File: config.mk
export PLATFORM = ihp-sg13g2
export DESIGN_NAME = prog_loader
export DESIGN_NICKNAME = d
export VERILOG_FILES = /design/src/rtl/prog_loader.sv
export SDC_FILE = /design/constraint.sdc
export NUM_CORES = 1
export LEC_CHECK = 0
export BUFFER_PORTS_ARGS = -buffer_cell sg13g2_buf_2
export CAP_MARGIN = 5
export CORE_ASPECT_RATIO = 0.8
export CORE_UTILIZATION = 53
export DETAILED_ROUTE_END_ITERATION = 16
export GPL_TIMING_DRIVEN = 0
export PLACE_DENSITY = 0.79
export REMOVE_ABC_BUFFERS = 1
export SETUP_SLACK_MARGIN = 0.2
export SLEW_MARGIN = 20
export SYNTH_ARGS = -nofsm -noshare
export SYNTH_HDL_FRONTEND = slang
export SYNTH_SLANG_ARGS = --single-unit
File: constraint.sdc
create_clock -name clk -period 1.1 [get_ports clk]
set_input_delay 0.22 -clock clk [delete_from_list [all_inputs] [get_ports clk]]
set_output_delay 0.22 -clock clk [all_outputs]
set_load 0.005 [all_outputs]
File: src/rtl/prog_loader.sv
// Framed byte-stream program loader: SYNC, LEN, data[, CHK] into program memory, CPU held in reset until done.
// Optional checksum byte enabled by defining PROG_LOADER_CHECKSUM_EN.
module prog_loader #(
  parameter int unsigned ADDR_W         = 8,
  parameter logic [7:0]  SYNC_BYTE      = 8'hA5,
  parameter int unsigned TIMEOUT_CYCLES = 1000000
) (
  input  logic              clk,
  input  logic              rst,
  input  logic [7:0]        rx_data,
  input  logic              rx_valid,
  output logic              rx_ready,
  output logic [ADDR_W-1:0] mem_addr,
  output logic [7:0]        mem_wdata,
  output logic              mem_we,
  output logic              cpu_rst_n,
  output logic              load_busy,
  output logic              load_done,
  output logic              load_err
);

  localparam int unsigned   TW       = $clog2(TIMEOUT_CYCLES + 1);
  localparam logic [TW-1:0] TMO_LAST = TW'(TIMEOUT_CYCLES - 1);

  typedef enum logic [2:0] {
    S_IDLE,
    S_LEN,
    S_DATA,
    S_CHK,
    S_REL
  } state_e;

`ifdef PROG_LOADER_CHECKSUM_EN
  localparam state_e LAST_ST    = S_CHK;
  localparam logic   READY_LAST = 1'b1;
`else
  localparam state_e LAST_ST    = S_REL;
  localparam logic   READY_LAST = 1'b0;
`endif

  state_e              state_q;
  logic [7:0]          cnt_q;
  logic [7:0]          ptr_q;
  logic [TW-1:0]       tmo_q;
  logic [TW-1:0]       tmo_d;
  logic                rx_ready_q;
  logic [ADDR_W-1:0]   addr_q;
  logic [7:0]          wdata_q;
  logic                we_q;
  logic                cpu_q;
  logic                busy_q;
  logic                done_q;
  logic                err_q;
`ifdef PROG_LOADER_CHECKSUM_EN
  logic [7:0]          sum_q;
  logic [7:0]          sum_d;
`endif

  logic acc;
  logic in_frame;
  logic tmo_fire;

  assign acc      = rx_valid & rx_ready_q;
  assign in_frame = (state_q == S_LEN) |
                    (state_q == S_DATA) |
                    (state_q == S_CHK);
  assign tmo_d    = acc ? '0 : tmo_q + 1'b1;
  assign tmo_fire = in_frame & ~acc & (tmo_q == TMO_LAST);
`ifdef PROG_LOADER_CHECKSUM_EN
  assign sum_d    = sum_q + rx_data;
`endif

  always_ff @(posedge clk) begin
    if (!rst) begin
      state_q    <= S_IDLE;
      cnt_q      <= 8'd0;
      ptr_q      <= 8'd0;
      tmo_q      <= '0;
      rx_ready_q <= 1'b1;
      addr_q     <= '0;
      wdata_q    <= 8'd0;
      we_q       <= 1'b0;
      cpu_q      <= 1'b0;
      busy_q     <= 1'b0;
      done_q     <= 1'b0;
      err_q      <= 1'b0;
`ifdef PROG_LOADER_CHECKSUM_EN
      sum_q      <= 8'd0;
`endif
    end else begin
      we_q   <= 1'b0;
      done_q <= 1'b0;
      tmo_q  <= in_frame ? tmo_d : '0;
      if (tmo_fire) begin
        state_q <= S_IDLE;
        err_q   <= 1'b1;
        busy_q  <= 1'b0;
      end else begin
        unique case (state_q)
          S_IDLE: begin
            if (acc && rx_data == SYNC_BYTE) begin
              state_q <= S_LEN;
              err_q   <= 1'b0;
              cpu_q   <= 1'b0;
              busy_q  <= 1'b1;
            end
          end
          S_LEN: begin
            if (acc) begin
              cnt_q <= rx_data;
              ptr_q <= 8'd0;
`ifdef PROG_LOADER_CHECKSUM_EN
              sum_q <= rx_data;
`endif
              if (rx_data == 8'd0) begin
                state_q    <= LAST_ST;
                rx_ready_q <= READY_LAST;
              end else begin
                state_q <= S_DATA;
              end
            end
          end
          S_DATA: begin
            if (acc) begin
              we_q    <= 1'b1;
              addr_q  <= ADDR_W'(ptr_q);
              wdata_q <= rx_data;
              ptr_q   <= ptr_q + 8'd1;
              cnt_q   <= cnt_q - 8'd1;
`ifdef PROG_LOADER_CHECKSUM_EN
              sum_q   <= sum_d;
`endif
              if (cnt_q == 8'd1) begin
                state_q    <= LAST_ST;
                rx_ready_q <= READY_LAST;
              end
            end
          end
          S_CHK: begin
`ifdef PROG_LOADER_CHECKSUM_EN
            if (acc) begin
              if (rx_data == sum_q) begin
                state_q    <= S_REL;
                rx_ready_q <= 1'b0;
              end else begin
                state_q <= S_IDLE;
                err_q   <= 1'b1;
                busy_q  <= 1'b0;
              end
            end
`else
            state_q <= S_IDLE;
`endif
          end
          S_REL: begin
            state_q    <= S_IDLE;
            rx_ready_q <= 1'b1;
            cpu_q      <= 1'b1;
            done_q     <= 1'b1;
            busy_q     <= 1'b0;
          end
          default: state_q <= S_IDLE;
        endcase
      end
    end
  end

  assign rx_ready  = rx_ready_q;
  assign mem_addr  = addr_q;
  assign mem_wdata = wdata_q;
  assign mem_we    = we_q;
  assign cpu_rst_n = cpu_q;
  assign load_busy = busy_q;
  assign load_done = done_q;
  assign load_err  = err_q;

endmodule

**Word level (Yosys, flattened, before mapping)**

Index checks and enable logic that the tools add are counted.

- Register bits after elaboration: 61
- Logic and storage cells: 80
- Output and inout bits: 22
- Bits of input ports: 11

- $add $sub $neg: 3
- Equal/unequal tests: 12
- Bitwise gates (word level): 10
- Reductions and logical operators: 18
- Muxes and demuxes: 25

Operators by type and width:

| kind | count |
|---|---|
| 8-bit 2-to-1 mux | 4 |
| 8-bit one-hot mux with 2 select lines | 2 |
| 20-bit by 1-bit adder with 20-bit output (second input constant) | 1 |
| 20-bit == test (second input constant) | 1 |
| 3-bit 2-to-1 mux | 5 |
| 1-bit 2-to-1 mux | 10 |
| 3-bit one-hot mux with 3 select lines | 1 |
| 8-bit by 1-bit adder with 8-bit output (second input constant) | 1 |
| 8-bit by 1-bit == test with 1-bit output (second input constant) | 1 |
| 8-bit == test (second input constant) | 1 |
| 8-bit logical NOT | 1 |
| 4-bit AND reduction | 2 |
| 2-bit nonzero test | 4 |
| 8-bit by 1-bit subtractor with 8-bit output (second input constant) | 1 |
| 3-bit by 2-bit == test with 1-bit output (second input constant) | 2 |
| 2-bit inequality test (second input constant) | 3 |
| 3-bit AND reduction | 2 |
| 6-bit AND reduction | 1 |
| 3-bit OR reduction | 2 |
| 1-bit inverter | 5 |
| 2-bit by 1-bit inequality test with 1-bit output (second input constant) | 2 |
| 1-bit one-hot mux with 2 select lines | 2 |
| 2-bit AND reduction | 2 |
| 1-bit AND | 3 |
| other kinds (8) | 9 |

**Longest topological paths before layout**

Gate-level depths: netlist of the first run.

- Word-level depth: 7
- Mapped depth: 8
- Mapped depth without buffers: 5

**Worst setup path before layout of the first run**

Ideal clock, no wire load.

- Path type: register to register
- Start: register tmo_q[0]
- End: register tmo_q[15]
- Cell stages (with the launch flop): 7
- Buffers on the path: 1
- Path slack: 25 ps
- Setup time: 124 ps
- Data required time: 976 ps
- Arrival: 950 ps
- Period minus slack after synthesis: 1075 ps
- Cells stage by stage: dfrbpq_1 nand4_1 or3_2 buf_2 nor3_1 xnor2_1 nor2_1

- Word-level cells in the longest chain between the ends: 1

RTL lines:

| item | RTL line | RTL |
|---|---|---|
| start, declared | 44 | `logic [TW-1:0] tmo_q;` |
| start signal, assigned | 93 | `tmo_q <= in_frame ? tmo_d : '0;` |
| 20-bit by 1-bit adder with 20-bit output | 67 | `assign tmo_d = acc ? '0 : tmo_q + 1'b1;` |

Every way passes these cells.
A chain may end at the register's enable or synchronous reset.

**Worst setup path in the final report of the first run**

- Start: register state_q[2]
- End: register addr_q[7], in the netlist mem_addr[7]

- Word-level cells in the longest chain between the ends: 7
- Elaborated cells on any way between the ends: 9
- Those cells by class: eq/ne: 3; bitwise: 5; reduce/logical: 1

RTL lines:

| item | RTL line | RTL |
|---|---|---|
| start, declared | 41 | `state_e state_q;` |
| start signal, assigned | 75 | `state_q <= S_IDLE;` |
| start signal, assigned | 95 | `state_q <= S_IDLE;` |
| start signal, assigned | 102 | `state_q <= S_LEN;` |
| 3-bit by 1-bit == test with 1-bit output or 3-bit by 2-bit == test with 1-bit output (tied branches) | 64, 65, 99 |  |
| 1-bit OR | 64 | `assign in_frame = (state_q == S_LEN) \|` |
| 1-bit OR | 65 | `(state_q == S_DATA) \|` |
| 1-bit AND (2 in a row) | 68 | `assign tmo_fire = in_frame & ~acc & (tmo_q == TMO_LAST);` |
| 1-bit inverter (no source line) | - |  |
| 3-bit AND reduction (no source line) * | - |  |
| end signal, assigned | 126 | `addr_q <= ADDR_W'(ptr_q);` |
| end, declared | 47 | `logic [ADDR_W-1:0] addr_q;` |

Mark *: on every way between the ends. The rest lies on a longest branch, timed or not.

==> results.md, run 1 <==
* Status: finished with violations
* Failing checks: max-fanout violations, negative setup slack
* DR vias at 3432
* Initial antenna violation count at 0
* Fin crit period at 1.32 ns
* Initial detailed-routing violation count at 344
* Fin worst setup slack at -0.216 ns
* CTS tree: done
* Clock-pin transition on the worst setup and hold timing paths at 0.03 ns
* Clk pwr share at 36.2%
* Largest net degree at the start of global routing at 17
* Syn Area/Cell at 16.5 um^2
* Tapcell Cnt at 0
* Critical path endpoint category: register
* # diodes at 0
* Post-detailed-routing wire length at 15600 um
* Die W at 150 um
* Final worst path period share at 120%
* Core area at 9930 um^2
* Clk_skew at 0.00682 ns
* Sw frac at 15.5%
* Highest clock rate at 760 MHz
* Mapped cell area at 5570 um^2
* Max Cap Violations at 0
* Worst-path maximum fanout at 7
* Final ANT Viol Nets at 0
* Drt pass-1 iters at 4
* WL/cell at 29.5 um
* Die height at 127 um
* FP Rows at 23
* LEAKAGE at 194 nW
* Crit path cell chain: buf_8, nand3b_1, buf_4, buf_8, nor2_2, buf_8, buf_16, buf_1, buf_8, nand2_1, a21oi_1
* Netlist cell types at 33
* Die area at 19000 um^2
* Net count, final at 538
* Top cells by area in the synthesized netlist: dfrbpq_1 (54%), o21ai_1 (5.7%), nor2_1 (5.6%)
* Max-slew headroom at 90.3%
* IO Count at 33
* Dpl hpwl at 7350 um
* Final Hold Viols at 0
* Critical path buffers and inverters at 7
* Area delta synth->final at 43.7%
* Clock insertion delay at the later pin of the skew report at 0.34 ns
* Worst vdd ir at 8.91 mV
* Unrepaired setup endpoints after global routing: true
* Tightest Pin Transition at 0.243 ns
* Switching pwr at 0.000756 W
* First-pass GRT wire length at 18700 um
* Worst path arrival time at 1.51 ns
* Dpl ws at -0.765 ns
* Overall routing resource usage at 8.84%
* CTS buffer count at 17
* Slowest library cell on the worst path: dfrbpq_2
* #FFs+latches synth at 61
* Vias in the first global route at 2973
* Req. time, crit path at 1.30 ns
* Slowest cell delay on critical path at 0.20 ns
* DR DRC count at 0
* CTS max path bufs at 2
* CTS H-tree depth at 4
* RePlAce Congestion at 0.468
* # setup viols final at 51
* PortBufs at 32
* Register area share after synthesis at 53.6%
* Crit Path Class: reg2reg
* Top-area cell type share of the netlist area at 53.6%
* Combinational share of power at 2.5%
* Overflow after GRT at 0
* Cell-internal power at 0.00413 W
* Critical path launch point type: register
* Initial Utilization at 56.1%
* TritonCTS Sinks at 61
* Ratio of cells with drive above 1 in the final layout at 27.8%
* PwrDens at 610 nW/um^2
* Family with the most delay on the worst path: buffers and inverters
* Max-fanout violation count at 1
* Via density at 6.50
* Sequential group share of total power at 61.3%
* Min-Delay Path Class: in2reg
* Top_reg_cell synth: dfrbpq_1
* Synth area leader: dfrbpq_1
* Crit-path most repeated cell: buf_8
* Cell count after synthesis at 337
* Ys Warns at 1
* Clk root buf: buf_4
* Hold Worst Slack at 0.0794 ns
* Max-slew violations at 0
[metal layers]
metal	vias to the layer above	track usage [%]	routed length, um
Metal4	6	0.145	2320
Metal5	-	0	39
Metal1	1532	-	-
Metal3	318	13.1	5740
Metal2	1576	23.2	7490
[worst min-delay path: cells and delay by family]
kind,cells,cell delay (ns)
buffers and inverters,1,0.08
AO/OA/AOI/OAI,1,0.04
AND/OR/NAND/NOR,1,0.03
[final cells by class]
class	instances	area (um^2)
tie cells	61	443
repair buffers	129	1530
fillers	329	1920
clock inverters	3	16.3
clock buffers	17	392
inverters	15	81.6
flip-flops and latches	61	3010
multi-input cells	242	2530
[cells by family after synthesis]
| kind of cell | synth area share [%] |
|---|---|
| mux | 0.977 |
| compound gates | 13.2 |
| xor+xnor | 4.95 |
| simple gates | 22.7 |
| flops | 53.6 |
| buf+inv | 4.43 |
| other cells | 0.130 |
[worst paths after layout]
path	start	endpoint	slack [ns]	cells past startpoint
setup / recovery	state_q[2]$_SDFFE_PP0P_	mem_addr[7]$_SDFFE_PN0P_	-0.22	11
hold / removal	rx_data[4]	mem_wdata[4]$_SDFFE_PN0P_	0.08	3
setup reg to reg	state_q[2]$_SDFFE_PP0P_	mem_addr[7]$_SDFFE_PN0P_	-0.22	11
hold reg to reg	load_busy$_SDFFE_PP0P_	load_busy$_SDFFE_PP0P_	0.30	2
[metrics by stage]
step | setup TNS (ns) | total power (W) | area, um^2 | utilization, % | instances
3_5_place_dp | -18.40 | 0.00311 | 6330 | 63.7 | 438
3_3_place_gp | -38.88 | 0.00310 | 6130 | 61.7 | 411
2_1_floorplan | -14.07 | 0.00307 | 5840 | - | 379
6_report | -4.84 | 0.00489 | 8010 | 80.6 | 528
4_1_cts | -0.414 | 0.00484 | 7500 | 75.6 | 496
5_1_grt | -7.22 | 0.00501 | 8010 | 80.6 | 528
[cells in the mapped netlist, types with 2 or more instances]
cell type	number
nand4_1	8
nor2_1	43
buf_1	8
xnor2_1	13
mux2_1	3
buf_4	3
a22oi_1	11
or2_1	5
nand3_1	8
nor3_1	10
dfrbpq_1	61
o21ai_1	35
buf_2	7
inv_1	15
nand2b_1	5
a21oi_1	27
xor2_1	6
nor2_2	3
nand2_1	32
nor2b_1	4
nand3b_1	3
and2_1	5
nor4_1	6
and3_1	3
and4_1	4
a21o_1	2
[registers in the layout, summed over array words and instances, names as in the netlist]
name,count
load_busy,1
cnt_q,8
state_q,3
ptr_q,8
mem_wdata,8
cpu_rst_n,1
mem_we,1
rx_ready,1
tmo_q,20
mem_addr,8
load_err,1
load_done,1
[repair_timing]
item | 4_1_cts | 5_1_grt
pin swaps | 47 | 22
resized for setup | 90 | 41
cloned | 0 | 0
hold buffers | 0 | 0
setup buffers | 38 | 32
endpoints found under the setup margin | 59 | 62
endpoints found under the hold margin | 0 | 0
[cell usage in the layout, fill, tap and decap left out, types with 8 or more instances in the layout]
master    synthesis  layout
nor2_2            3      10
nand4_1           8       8
buf_2             7      45
o21ai_1          35      35
buf_8             0      35
a22oi_1          11      11
a21oi_2           1       8
inv_1            15      18
nor2_1           43      36
nand3_1           8       8
dfrbpq_2          0      12
buf_1             8      58
xnor2_1          13      13
tiehi             1      61
a21oi_1          27      20
nand2_2           0      14
dfrbpq_1         61      49
nand2_1          32      18
[power by group through the flow]
stage / Combinational (W) / Sequential (W) / Clock, W
finish: 0.000120 / 0.00300 / 0.00177
global route: 0.000132 / 0.00299 / 0.00188
CTS: 0.0000954 / 0.00300 / 0.00175
detailed placement: 0.0000847 / 0.00303 / 0
global placement: 0.0000774 / 0.00303 / 0
floorplan: 0.0000453 / 0.00303 / 0
(Power assumes the default switching activity.)
==> run 2, diff against run 1 <==
--- a/config.mk
+++ b/config.mk
@@ -10,7 +10,6 @@
 export CORE_ASPECT_RATIO = 0.8
 export CORE_UTILIZATION = 53
 export DETAILED_ROUTE_END_ITERATION = 16
-export GPL_TIMING_DRIVEN = 0
 export PLACE_DENSITY = 0.79
 export REMOVE_ABC_BUFFERS = 1
 export SETUP_SLACK_MARGIN = 0.2
==> run 2 against run 1 <==
The flow still finishes with violations (max-fanout violations, negative setup slack). Register-to-register slack improved by 0.16 ns. Count of clock-buffer cells in the layout is the same. Core utilization down 1.2 points. Sequential share of layout area is 0.47 points higher. Fmax grew 14%. Final area decreased by 1.5%. First-iteration DRC count decreased by 49%. Final cell count down 0.19%. Die area did not move. Global-route usage is 0.52 points lower. Sequential power hardly changed. Critical path depth decreased by 4.
==> results.md, run 2 (synthesized netlist as in run 1, its figures left out) <==
* Status: finished with violations
* Failing checks: max-fanout violations, negative setup slack
* Largest register FFs at 20
* Initial detailed-routing violation count at 176
* Net count, final at 537
* Max-slew headroom at 90.8%
* Highest clock rate at 863 MHz
* Commonest non-fill, non-tap cell in the layout: tiehi
* Core area at 9930 um^2
* R2R Path End: rx_ready$_SDFFE_PN1P_
* First-pass GRT wire length at 18000 um
* Worst path arrival time at 1.35 ns
* CTS tree: done
* Final Hold Viols at 0
* CTS max path bufs at 2
* Tightest Pin Transition at 0.232 ns
* Final ANT Viol Nets at 0
* Worst vdd ir at 5.28 mV
* Die W at 150 um
* Initial antenna violation count at 0
* Family with the most delay on the worst path: compound AO/OA/AOI/OAI gates
* DR vias at 3096
* Fin crit period at 1.16 ns
* Finished Core Util at 79.4%
* Switching pwr at 0.000711 W
* Worst-path maximum fanout at 5
* Largest net degree at the start of global routing at 17
* Total power at 0.00484 W
* Cell-internal power at 0.00413 W
* Clk pwr share at 35.7%
* DP Area at 6580 um^2
* Initial Utilization at 56.1%
* Number of cells on the critical path at 7
* Critical path endpoint category: register
* Sw frac at 14.7%
* Max Cap Violations at 0
* Combinational share of power at 2.4%
* Min-Delay Path Class: in2reg
* Most frequent cells in the layout: tiehi (61), buf_1 (57), dfrbpq_1 (53), buf_2 (52), o21ai_1 (35)
* Die area at 19000 um^2
* Fin worst setup slack at -0.0585 ns
* LEAKAGE at 191 nW
* Max-fanout violation count at 1
* Post-detailed-routing wire length at 12500 um
* FF-to-FF Start: state_q[0]$_SDFFE_PP0P_
* Critical path buffers and inverters at 2
* # setup viols final at 10
* # diodes at 0
* Clk_skew at 0.00591 ns
* Max-slew violations at 0
* Drt pass-1 iters at 4
* R2R setup slack at -0.06 ns
* IO Count at 33
* Area delta synth->final at 41.6%
* TritonCTS Sinks at 61
* Sequential group share of total power at 61.9%
* DR DRC count at 0
* Crit path cell chain: nand2b_2, buf_1, nor2_2, buf_1, nor2_2, o21ai_1, a21o_1
* Vias in the first global route at 2924
* Req. time, crit path at 1.30 ns
* Crit. Startpoint: state_q[0]$_SDFFE_PP0P_
* Unrepaired setup endpoints after global routing: true
* Dpl hpwl at 7690 um
* Overflow after GRT at 0
* PwrDens at 614 nW/um^2
* Tapcell Cnt at 0
* WL/cell at 23.7 um
* Ratio of cells with drive above 1 in the final layout at 32.1%
* Crit Path Class: reg2reg
* Dpl cells at 462
* Slowest library cell on the worst path: dfrbpq_2
* Die height at 127 um
* Slowest cell delay on critical path at 0.19 ns
* Reg2reg path depth at 7
* Critical path launch point type: register
* Overall routing resource usage at 8.32%
* Biggest register: tmo_q
* Worst setup endpoint: rx_ready$_SDFFE_PN1P_
* CTS H-tree depth at 4
* Clock insertion delay at the later pin of the skew report at 0.33 ns
* Fin cells at 527
* Clk root buf: buf_4
* PortBufs at 32
* Final worst path period share at 105%
* CTS buffer count at 17
* Via density at 5.87
* FP Rows at 23
* RePlAce Congestion at 0.466
* Final non-filler cell area at 7890 um^2
* Clock-pin transition on the worst setup and hold timing paths at 0.03 ns
## run 2: cell count changes in the layout (fill, tap and decap cells not counted), sizes merged
cell	previous run	this run
buf	146	145
## run 2: area by class of cell
cell class	count	area, um^2
tie cells	61	443
flip-flops and latches	61	3000
fillers	357	2040
clock buffers	17	392
repair buffers	128	1300
inverters	15	81.6
clock inverters	3	16.3
multi-input cells	242	2660
## run 2: stage by stage
| stage | setup TNS, ns | hold slack, ns | setup WS [ns] |
|---|---|---|---|
| 3_3_place_gp | 0 | 0.281 | 0.0237 |
| 6_report | -0.190 | 0.0829 | -0.0585 |
| 2_1_floorplan | -14.07 | 0.263 | -0.473 |
| 3_5_place_dp | -0.0197 | 0.297 | -0.0173 |
| 4_1_cts | 0 | 0.0648 | 0.0300 |
| 5_1_grt | -1.63 | 0.0560 | -0.122 |
## run 2: worst min path at each step
stage | startpoint | to | slack (ns) | depth (start not counted)
2_1_floorplan | state_q[1]$_SDFFE_PP0P_ | state_q[0]$_SDFFE_PP0P_ | 0.26 | 1
3_3_place_gp | cnt_q[7]$_SDFFE_PN0P_ | cnt_q[7]$_SDFFE_PN0P_ | 0.28 | 2
3_5_place_dp | load_busy$_SDFFE_PP0P_ | load_busy$_SDFFE_PP0P_ | 0.30 | 2
4_1_cts | rx_data[6] | mem_wdata[6]$_SDFFE_PN0P_ | 0.06 | 3
5_1_grt | rx_data[6] | mem_wdata[6]$_SDFFE_PN0P_ | 0.06 | 3
6_report | rx_data[6] | mem_wdata[6]$_SDFFE_PN0P_ | 0.08 | 3
## run 2: power by group through the flow
stage | Clock [W] | Sequential [W] | Combinational, W
after floorplan | 0 | 0.00303 | 0.0000453
after global placement | 0 | 0.00303 | 0.0000898
after global routing | 0.00185 | 0.00299 | 0.000126
final | 0.00173 | 0.00300 | 0.000115
after CTS | 0.00175 | 0.00300 | 0.0000941
after detailed placement | 0 | 0.00303 | 0.0000905
## run 2: timing repair
item,in CTS,in global routing
gates resized for setup,56,59
cloned,0,0
setup buffers,24,21
hold buffers,0,0
endpoints found under the setup margin,59,60
pin swaps,32,32
## run 2: metal layers
metal	track usage [%]	wire length, um	vias up
Metal5	0	4	-
Metal4	0.315	896	2
Metal3	12.5	4790	166
Metal2	21.5	6800	1402
Metal1	-	-	1526
## run 2: tightest hold or removal path: stages
cell	delay (ns)
buf_2	0.07
nand2_2	0.04
a21oi_2	0.04
==> run 3, diff against run 2 <==
--- a/config.mk
+++ b/config.mk
@@ -5,14 +5,16 @@
 export SDC_FILE = /design/constraint.sdc
 export NUM_CORES = 1
 export LEC_CHECK = 0
+export ABC_AREA = 1
 export BUFFER_PORTS_ARGS = -buffer_cell sg13g2_buf_2
 export CAP_MARGIN = 5
 export CORE_ASPECT_RATIO = 0.8
-export CORE_UTILIZATION = 53
+export CORE_UTILIZATION = 52
 export DETAILED_ROUTE_END_ITERATION = 16
-export PLACE_DENSITY = 0.79
+export PLACE_DENSITY = 0.78
 export REMOVE_ABC_BUFFERS = 1
 export SETUP_SLACK_MARGIN = 0.2
+export SKIP_CTS_REPAIR_TIMING = 1
 export SLEW_MARGIN = 20
 export SYNTH_ARGS = -nofsm -noshare
 export SYNTH_HDL_FRONTEND = slang
==> run 3 against run 2 <==
The run still ends with max-fanout violations, negative setup slack unresolved. Setup slack worse by 0.45 ns. Non-clock buffer count is 19 higher. Sequential power is 16% higher. Final cell count is 4.9% higher. Synthesized cell count stayed put. Final area is 2.4% higher. Critical endpoint is now tmo_q[19]$_SDFF_PP0_. Power is 53% higher. Critical path depth is 2 higher. Hold slack better by 0.018 ns.
==> results.md, run 3 <==
* Status: finished with violations
* Clock insertion delay at the later pin of the skew report at 0.33 ns
* FF/Latch Area at 3000 um^2
* Combinational family with the most area after synthesis: simple AND/OR/NAND/NOR gates
* Simple-gate area share of the yosys netlist at 23.7%
* PortBufs at 32
* # setup viols final at 48
* Commonest cells post-synth: dfrbpq_1 (61), inv_1 (46), nor2_1 (44)
* Tightest Pin Transition at 0.266 ns
* LEAKAGE at 179 nW
* First-pass GRT wire length at 16200 um
* Die area at 18400 um^2
* Reg2reg path depth at 9
* Total power at 0.00742 W
* CTS max path bufs at 2
* Final worst path period share at 146%
* Clock-pin transition on the worst setup and hold timing paths at 0.03 ns
* Dpl ws at -0.337 ns
* PwrDens at 918 nW/um^2
* Req. time, crit path at 1.30 ns
* R2R setup slack at -0.51 ns
* Hold path depth at 3
* FP Rows at 23
* Post-synthesis mux area share at 0%
* Register area share after synthesis at 56.7%
* Top cells by area in the synthesized netlist: dfrbpq_1 (57%), nor2_1 (6.1%), a21oi_1 (5.9%)
* Max-fanout violation count at 1
* Fin crit period at 1.61 ns
* Drt pass-1 iters at 4
* TritonCTS Sinks at 61
* Worst-path maximum fanout at 4
* Die height at 125 um
* Cell count after synthesis at 337
* Worst path arrival time at 1.81 ns
* Clk pwr share at 23.6%
* Die W at 148 um
* WL/cell at 26.2 um
* CTS H-tree depth at 4
* Cell-internal power at 0.00551 W
* Most frequent cells in the layout: buf_1 (79), tiehi (61), dfrbpq_1 (54), buf_2 (45)
* Top_reg_cell synth: dfrbpq_1
* Vias in the first global route at 2790
* CTS tree: done
* Post-synthesis compound-gate area fraction at 13.0%
* Sequential group share of total power at 47.1%
* DR vias at 3354
* Post-detailed-routing wire length at 14500 um
* Commonest non-fill, non-tap cell in the layout: buf_1
* Sw frac at 25.8%
* Final ANT Viol Nets at 0
* Mapped cell area at 5270 um^2
* Initial detailed-routing violation count at 266
* Largest net degree at the start of global routing at 17
* Max Cap Violations at 0
* CTS buffer count at 17
* Crit Path Class: reg2reg
* Tapcell Cnt at 0
* Clk root buf: buf_4
* Syn Area/Cell at 15.6 um^2
* Synth area leader: dfrbpq_1
* Critical path endpoint category: register
* Area of the multi-input gates at 2360 um^2
* Max-slew violations at 0
* Ratio of cells with drive above 1 in the final layout at 36.2%
* Biggest register: tmo_q
* Xor/xnor share of the synthesized area at 0%
* Worst vdd ir at 16.0 mV
* RePlAce Congestion at 0.467
* Core area at 9720 um^2
* Layout fillers at 311
* Net count, final at 563
* Unrepaired setup endpoints after global routing: true
* #FFs+latches synth at 61
* R2R Path End: tmo_q[19]$_SDFF_PP0_
* FF-to-FF Start: tmo_q[0]$_SDFF_PP0_
* Highest clock rate at 622 MHz
* DR DRC count at 0
* Initial Utilization at 54.2%
* Worst Hold Path EP: mem_wdata[1]$_SDFFE_PN0P_
* IO Count at 33
* Final non-filler cell area at 8080 um^2
* DP Area at 6570 um^2
* Most frequent cell after synthesis: dfrbpq_1
* Initial antenna violation count at 0
* Failing checks: max-fanout violations, negative setup slack
* Largest register FFs at 20
* Final Hold Viols at 0
* Critical path launch point type: register
* Dpl hpwl at 7680 um
* Area delta synth->final at 53.4%
* Max-slew headroom at 89.4%
* Min-Delay Path Class: in2reg
* Fin worst setup slack at -0.508 ns
* Overall routing resource usage at 7.65%
* Switching pwr at 0.00191 W
* Ys Warns at 1
* Combinational share of power at 29.3%
* Netlist cell types at 26
* Finished Core Util at 83.1%
* Top-area cell type share of the netlist area at 56.7%
* Hold path startpoint: rx_data[1]
* Via density at 6.07
* Clk_skew at 0.00338 ns
* # diodes at 0
* Overflow after GRT at 0
[run 3: cell types whose count changed after synthesis, moves of 5 or more]
cell and change:
buf_2 -7, o21ai_1 -7, xnor2_1 -13, xor2_1 -6, or2_1 -5, inv_1 +31
a22oi_1 -10, nor3_1 +21, a21oi_1 +7
[run 3: cells by family (layout without fill, tap and decap cells)]
kind of cell           Yosys count  after routing
flip-flops                      61             61
AO/OA/AOI/OAI                   71             71
other                            1             61
buffers and inverters           58            214
AND/OR/NAND/NOR                146            146
[run 3: routing by layer]
| metal | vias to the layer above | wire (um) | track usage, % |
|---|---|---|---|
| Metal1 | 1545 | - | - |
| Metal2 | 1543 | 7450 | 19.7 |
| Metal3 | 264 | 5400 | 11.9 |
| Metal4 | 2 | 1630 | 0 |
| Metal5 | - | 11 | 0 |
[run 3: how the worst max path moves through the flow]
stage,start,end,cells past startpoint
after floorplan,state_q[1]$_SDFFE_PP0P_,ptr_q[7]$_SDFFE_PN0P_,8
after global placement,tmo_q[0]$_SDFF_PP0_,tmo_q[17]$_SDFF_PP0_,11
after detailed placement,tmo_q[1]$_SDFF_PP0_,tmo_q[17]$_SDFF_PP0_,11
after CTS,tmo_q[1]$_SDFF_PP0_,tmo_q[17]$_SDFF_PP0_,11
after global routing,tmo_q[0]$_SDFF_PP0_,tmo_q[19]$_SDFF_PP0_,9
final,tmo_q[0]$_SDFF_PP0_,tmo_q[19]$_SDFF_PP0_,9
[run 3: power groups by stage]
stage	Combinational (W)	Sequential, W	Clock (W)
global placement	0.00119	0.00347	0
finish	0.00217	0.00349	0.00175
floorplan	0.000631	0.00348	0
CTS	0.00127	0.00345	0.00175
global route	0.00231	0.00351	0.00187
detailed placement	0.00125	0.00348	0
[run 3: worst max-delay path: stages, from the launching register on]
cell and delay, ns:
dfrbpq_1 0.18, nand3_1 0.13, nor3_2 0.12, nand4_1 0.20, nor3_2 0.14, nand4_1 0.17, nor3_2 0.18, buf_1 0.13
nand4_1 0.13, a21oi_1 0.10
[run 3: final cells by class]
cell class / instances / share of cell area [%]
tie cells: 61 / 5.48
multi-input cells: 217 / 29.1
clock inverters: 3 / 0.202
repair buffers: 147 / 19.4
clock buffers: 17 / 4.85
inverters: 47 / 3.75
flip-flops and latches: 61 / 37.1
[run 3: per-stage QoR]
step / instances / TNS (ns) / hold WS, ns
after CTS: 518 / -2.95 / 0.0840
after detailed placement: 498 / -3.48 / 0.293
after floorplan: 386 / -31.32 / 0.260
final: 553 / -5.68 / 0.101
after global placement: 498 / -1.82 / 0.289
after global routing: 553 / -9.48 / 0.0804
